### config.mk
export PLATFORM = ihp-sg13g2
export DESIGN_NAME = divider_ctrl
export DESIGN_NICKNAME = d
export VERILOG_FILES = /design/src/rtl/divider_ctrl.sv
export SDC_FILE = /design/constraint.sdc
export NUM_CORES = 1
export LEC_CHECK = 0
export ABC_AREA = 1
export ABC_CLOCK_PERIOD_IN_PS = 1900
export BUFFER_PORTS_ARGS = -buffer_cell sg13g2_buf_2
export CAP_MARGIN = 25
export CORE_AREA = 18 18 120 123
export CTS_CLUSTER_DIAMETER = 150
export CTS_CLUSTER_SIZE = 7
export DETAILED_ROUTE_END_ITERATION = 10
export DIE_AREA = 0 0 138 141
export SKIP_CTS_REPAIR_TIMING = 1
export SYNTH_ARGS = -nofsm -noshare
export SYNTH_HDL_FRONTEND = slang
export SYNTH_HIERARCHICAL = 1
export SYNTH_SLANG_ARGS = --single-unit
### constraint.sdc
create_clock -name clk -period 1.9 [get_ports clk]
set_input_delay 0.19 -clock clk [delete_from_list [all_inputs] [get_ports clk]]
set_output_delay 0.19 -clock clk [all_outputs]
set_load 0.1 [all_outputs]
### src/rtl/divider_ctrl.sv
// divider_ctrl: restoring divider, one quotient bit per clock through one shared subtractor.
// Optional zero-divisor shortcut and error flag enabled by defining DIVIDER_DBZ_DETECT_EN.

// subtractor: plain W-bit difference, the only arithmetic resource of the divider
module subtractor #(
    parameter int W = 9
) (
    input  logic [W-1:0] a_i,
    input  logic [W-1:0] b_i,
    output logic [W-1:0] diff_o
);
    assign diff_o = a_i - b_i;
endmodule

module divider_ctrl #(
    parameter int nBit = 8
) (
    input  logic            clk,
    input  logic            rst_n,
    input  logic            start,
    input  logic [nBit-1:0] dividend,
    input  logic [nBit-1:0] divisor,
    output logic            busy,
    output logic            done,
    output logic [nBit-1:0] quotient,
    output logic [nBit-1:0] remainder,
    output logic            div_by_zero
);
`ifdef DIVIDER_DBZ_DETECT_EN
    localparam bit DbzEn = 1'b1;
`else
    localparam bit DbzEn = 1'b0;
`endif
    localparam int CW = $clog2(nBit + 1);

    typedef enum logic [1:0] {IDLE, RUN, DONE} state_t;

    state_t          state_q;
    logic [nBit-1:0] q_q, r_q, d_q, quo_q, rem_q;
    logic [nBit-1:0] q_d, r_d;
    logic [CW-1:0]   cnt_q;
    logic            busy_q, done_q, dbz_q;
    logic [nBit:0]   trial;

    // After k iterations R < 2^k, so R's MSB is still 0 whenever an iteration
    // runs; {R,Q_msb} is therefore the zero-extended shifted remainder.
    subtractor #(.W(nBit + 1)) u_sub (
        .a_i   ({r_q, q_q[nBit-1]}),
        .b_i   ({1'b0, d_q}),
        .diff_o(trial)
    );

    // Next partial remainder and quotient for one restoring step
    always_comb begin
        q_d = {q_q[nBit-2:0], ~trial[nBit]};
        r_d = trial[nBit] ? {r_q[nBit-2:0], q_q[nBit-1]} : trial[nBit-1:0];
    end

    // Control FSM with operand/iteration registers and registered outputs
    always_ff @(posedge clk or negedge rst_n) begin
        if (!rst_n) begin
            state_q <= IDLE;
            q_q     <= '0;
            r_q     <= '0;
            d_q     <= '0;
            cnt_q   <= '0;
            quo_q   <= '0;
            rem_q   <= '0;
            busy_q  <= 1'b0;
            done_q  <= 1'b0;
            dbz_q   <= 1'b0;
        end else begin
            done_q <= 1'b0;
            case (state_q)
                RUN: begin
                    q_q   <= q_d;
                    r_q   <= r_d;
                    cnt_q <= cnt_q - CW'(1);
                    if (cnt_q == CW'(1)) begin
                        state_q <= DONE;
                        busy_q  <= 1'b0;
                        done_q  <= 1'b1;
                        quo_q   <= q_d;
                        rem_q   <= r_d;
                    end
                end
                default: begin
                    if (start) begin
                        q_q   <= dividend;
                        d_q   <= divisor;
                        r_q   <= '0;
                        cnt_q <= CW'(nBit);
                        dbz_q <= 1'b0;
                        if (DbzEn && divisor == '0) begin
                            state_q <= DONE;
                            done_q  <= 1'b1;
                            quo_q   <= '1;
                            rem_q   <= dividend;
                            dbz_q   <= 1'b1;
                        end else begin
                            state_q <= RUN;
                            busy_q  <= 1'b1;
                        end
                    end else begin
                        state_q <= IDLE;
                    end
                end
            endcase
        end
    end

    assign busy        = busy_q;
    assign done        = done_q;
    assign quotient    = quo_q;
    assign remainder   = rem_q;
    assign div_by_zero = DbzEn ? dbz_q : 1'b0;
endmodule

# --- Word-level counts from Yosys, hierarchy flattened ---
# Cells that the tools add are included.
totals:
  reg_bits: 48
  output_inout_bits: 19
  word_cells: 35
classes:
  add_sub_neg: 2
  eq_ne: 3
  n_mux: 15
  bitwise_logic: 2
  reduce_logical: 4
ops:
  columns: ["op", "count"]
  rows:
  - ["$mux W8", 5]
  - ["$sub A9 B8 Y9", 1]
  - ["$mux W4", 2]
  - ["$mux W1", 6]
  - ["$reduce_and A2 Y1", 3]
  - ["$eq A4 B1 Y1 const B", 1]
  - ["$mux W2", 2]
  - ["$sub A4 B1 Y4 const B", 1]
  - ["$eq A2 B1 Y1 const B", 1]
  - ["$ne A2 B2 Y1 const B", 1]
  - ["$not A1 Y1", 2]
  - ["$reduce_bool A2 Y1", 1]

# --- Longest topological paths before layout ---
logic_depth:
  depth_word: 3
  mapped_depth: 23
  ltp_nobuf: 22

# --- Cells and area by module ---
# Netlist, hierarchy kept.
by_module_without_submodules:
  columns: ["mod", "instances", "cells_each", "area_per_inst_um2", "seq_area_each_um2"]
  rows:
  - ["divider_ctrl", 1, 252, 4017.1, 2351.5]
  - ["subtractor", 1, 44, 486.3, 0.0]

# --- Worst setup path before layout ---
# OpenSTA, ideal clock, no wires.
synth_timing:
  kind: "flip-flop to flip-flop"
  startpoint: "reg d_q[0]"
  endpoint: "reg rem_q[6] (netlist: remainder[6])"
  setup_time_ps: 119
  arrival_ps: 1376
  slack_ps: 405
  path_stages_with_launch: 24
  path_buffers: 1
  period_less_slack_ps: 1495
  cell_sequence: "dfrbpq_1 inv_2 nor2_2 o21ai_1 nand2_1 nand2_2 nand2_2 nand2_2 nand2_2 nand2_2 nand2_2 nand2_2 nand2_2 nand2_2 nand2_2 nand2_1 nand2_1 nand2_1 buf_2 inv_2 nand2_1 nand2_1 nand3_1 nand2_1"
synth_between:
  elab_chain_cells: 2
synth_rtl:
  columns: ["element", "line", "rtl"]
  rows:
  - ["start: declaration", "39", "logic [nBit-1:0] q_q, r_q, d_q, quo_q, rem_q;"]
  - ["start signal: assignment", "90", "d_q <= divisor;"]
  - ["$sub A9 B8 Y9", "12", "assign diff_o = a_i - b_i;"]
  - ["named net trial[8]", "43", "logic [nBit:0] trial;"]
  - ["$mux W8", "56", "r_d = trial[nBit] ? {r_q[nBit-2:0], q_q[nBit-1]} : trial[nBit-1:0];"]
  - ["end signal: assignment", "84", "rem_q <= r_d;"]
  - ["end signal: assignment", "98", "rem_q <= dividend;"]
  - ["end: declaration", "39", null]
# The timed path passes the listed nets, and every way through them passes these cells.
# A chain may end at the register's enable or synchronous reset.

# --- Final worst setup path ---
layout_timing:
  startpoint: "reg q_q[7]"
  endpoint: "reg rem_q[3] (netlist: remainder[3])"
layout_between:
  elab_chain_cells: 2
layout_rtl:
  columns: ["element", "line", "rtl"]
  rows:
  - ["start: declaration", "39", null]
  - ["start signal: assignment", "76", "q_q <= q_d;"]
  - ["start signal: assignment", "89", "q_q <= dividend;"]
  - ["$sub A9 B8 Y9", "12", null]
  - ["named net trial[8]", "43", null]
  - ["$mux W8", "56", null]
# The timed path passes the listed nets, and every way through them passes these cells.

==> impl_metrics.ini <==
[placed_design]
io_buffers = 36
place_area_sq_um = 4850
place.gp.congestion = 0.461
hpwl_um = 5620
pre_cts_ws_ns = 0.175

[clock_tree]
clk_pin_slew_ns = 0.05
cts_htree_levels = 3
cts_buffer_depth = 2
cts_tree = done
cts_buffers = 9
cts_root_buffer = buf_4
clk_latency_ns = 0.24
clock_sinks = 48

[logic_synthesis]
syn_avg_cell_area_sq_um = 15.2
yosysTopAreaCell = dfrbpq_1
netlist_area_sq_um = 4500
ys_seq_area_frac = 0.522
synth_top_area_frac = 0.522
ys_ff_latch = 48
syn_inst = 296
synth_area_leaders = dfrbpq_1 52%, nand2_1 17%, nand3_1 7.5%
yosysWarnings = 4
synth_cell_types = 19

[detailed_routing]
metal3_length_um = 3330
ant_nets = 0
route.metal4.wl_um = 80
avgViaCountPerCell = 5.34
drtPass1Iterations = 4
dr_total_vias = 1897
drtIter0Drc = 74
drc = 0
wl_metal2_um = 3800
drt-total-wl_um = 7210
wire_per_inst_um = 20.3

[sta]
fin_tns_setup_ns = 0
layout_setup_ws_ns = 0.220
drv_fanout = 0
period_minus_slack_ns = 1.68
fin_crit_sh = 0.884
max_clock_freq_mhz = 595
hold_viol_final = 0
grt_setup_unrepaired = false
worst_slew_pin_slew_ns = 0.314
relSlewSlack = 0.875
skew_ns = 0.00803
slew_viol_final = 0
setup_violations = 0

[global_routing]
antenna_found_initial = 0
grt-ovfl-total = 0
gr-usage-all-layers = 0.0542
grt_max_degree = 9
grt_pass1_wl_um = 11700
grt_pass1_vias = 2036

[setup_path]
crit_fanout = 6
startpoint = q_q[7]
end_kind = flip-flop
crit_type = flip-flop to flip-flop
critPathRequiredTime_ns = 2.02
cp.arrival_ns = 1.80
critPathLaunchType = flip-flop
r2r-start = q_q[7]

[run]
max-cap-violations = 0

[floorplanning]
rows = 27
initial_core_util = 0.434
n_tap_cell = 0
die_area_sq_um = 19500
die_h_um = 141
core-area_sq_um = 10400
dieWidth_um = 138
ioPinCount = 38

[worst_hold_path]
holdCritPathClass = primary input to flip-flop
min_from = divisor[3]

[finish]
layout-drive-gt1-share = 0.214
final_area_sq_um = 4980
fillers = 641
utilization = 0.480
syn_to_final_growth_pct = 10.6
diodes = 0
final_nets = 376

[power_and_ir_drop]
powerDensity_nw_per_um2 = 973
peakVddDrop_mv = 12.2
p_leak_nw = 357

[status]
status = finished, final reports clean
==> final timing paths <==
check,endpoint,slack (ns),depth (start not counted)
worst max-delay path,remainder[3],0.22,21
worst min-delay path,d_q[3],0.12,3
worst max register to register,remainder[3],0.22,21
worst min register to register,quotient[1],0.29,2
max in group asynchronous,done,1.17,3
min in group asynchronous,d_q[6],0.18,1
==> cell usage in the layout, fill, tap and decap left out <==
cell type	instances
inv_1	21
buf_4	9
xor2_1	7
tielo	2
o21ai_1	18
inv_2	7
xnor2_1	9
buf_1	21
nand2_2	13
dfrbpq_2	1
nand2b_1	6
nand3_1	37
dfrbpq_1	47
nor2_2	6
nand2_1	105
buf_2	38
nor2b_1	1
inv_4	2
nor2_1	5
==> stage by stage <==
stage,total power [mW],cells,hold slack [ns]
after floorplan,4.06,297,0.278
after global placement,4.45,346,0.275
after detailed placement,4.48,346,0.277
after CTS,4.88,355,0.111
after global routing,5.21,355,0.104
final,4.85,355,0.118
==> registers in the layout (all words and copies together), names as in the netlist <==
signal,cells
done,1
remainder,8
r_q,8
busy,1
state_q,2
q_q,8
d_q,8
cnt_q,4
quotient,8
==> layer usage <==
layer / vias to the layer above / global-route usage / share of wire
Metal1: 1070 / - / -
Metal2: 808 / 0.136 / 0.53
Metal3: 19 / 0.0872 / 0.46
Metal4: 0 / 0 / 0.011
Metal5: - / 0 / 0
==> Yosys cell counts <==
cell type,number
nand2_1,105
dfrbpq_1,48
nand3_1,37
inv_1,21
o21ai_1,18
nand2_2,13
xnor2_1,9
inv_2,7
xor2_1,7
nand2b_1,6
nor2_2,6
nor2_1,5
buf_8,4
buf_2,3
buf_4,2
inv_4,2
buf_1,1
nor2b_1,1
tielo,1
==> power breakdown <==
part,switching [mW],total [mW],internal (mW)
Clock,0.218,0.392,0.174
Sequential,0.213,2.26,2.05
Combinational,1.49,2.20,0.708
==> area by class of cell <==
class	instances	area (sq um)	area share
timing repair buffer	59	497	0.0998
clock buffer	9	131	0.0262
multi-input combinational	207	1800	0.361
tie	2	14.5	0.00291
sequential	48	2350	0.472
inverter	30	187	0.0375
==> critical path, cell delays in order, from the launching register on <==
cell,delay [ns]
dfrbpq_1,0.23
nor2_2,0.07
o21ai_1,0.14
nand2_1,0.09
nand2_2,0.05
nand2_2,0.05
nand2_2,0.05
nand2_2,0.05
nand2_2,0.05
nand2_2,0.05
nand2_2,0.05
nand2_2,0.05
nand2_2,0.04
nand2_2,0.05
nand3_1,0.04
nand2_1,0.08
inv_2,0.07
buf_2,0.11
nand2_1,0.05
nand2_1,0.06
nand3_1,0.09
nand2_1,0.05
==> kinds of logic after synthesis <==
group | Yosys count | synth area share
AO/OA/AOI/OAI | 18 | 0.0363
XOR/XNOR | 16 | 0.0516
buffers and inverters | 40 | 0.0766
flip-flops | 48 | 0.522
other | 1 | 0.00161
AND/OR/NAND/NOR | 173 | 0.312
Note: power is estimated with default switching activity, not from simulation.
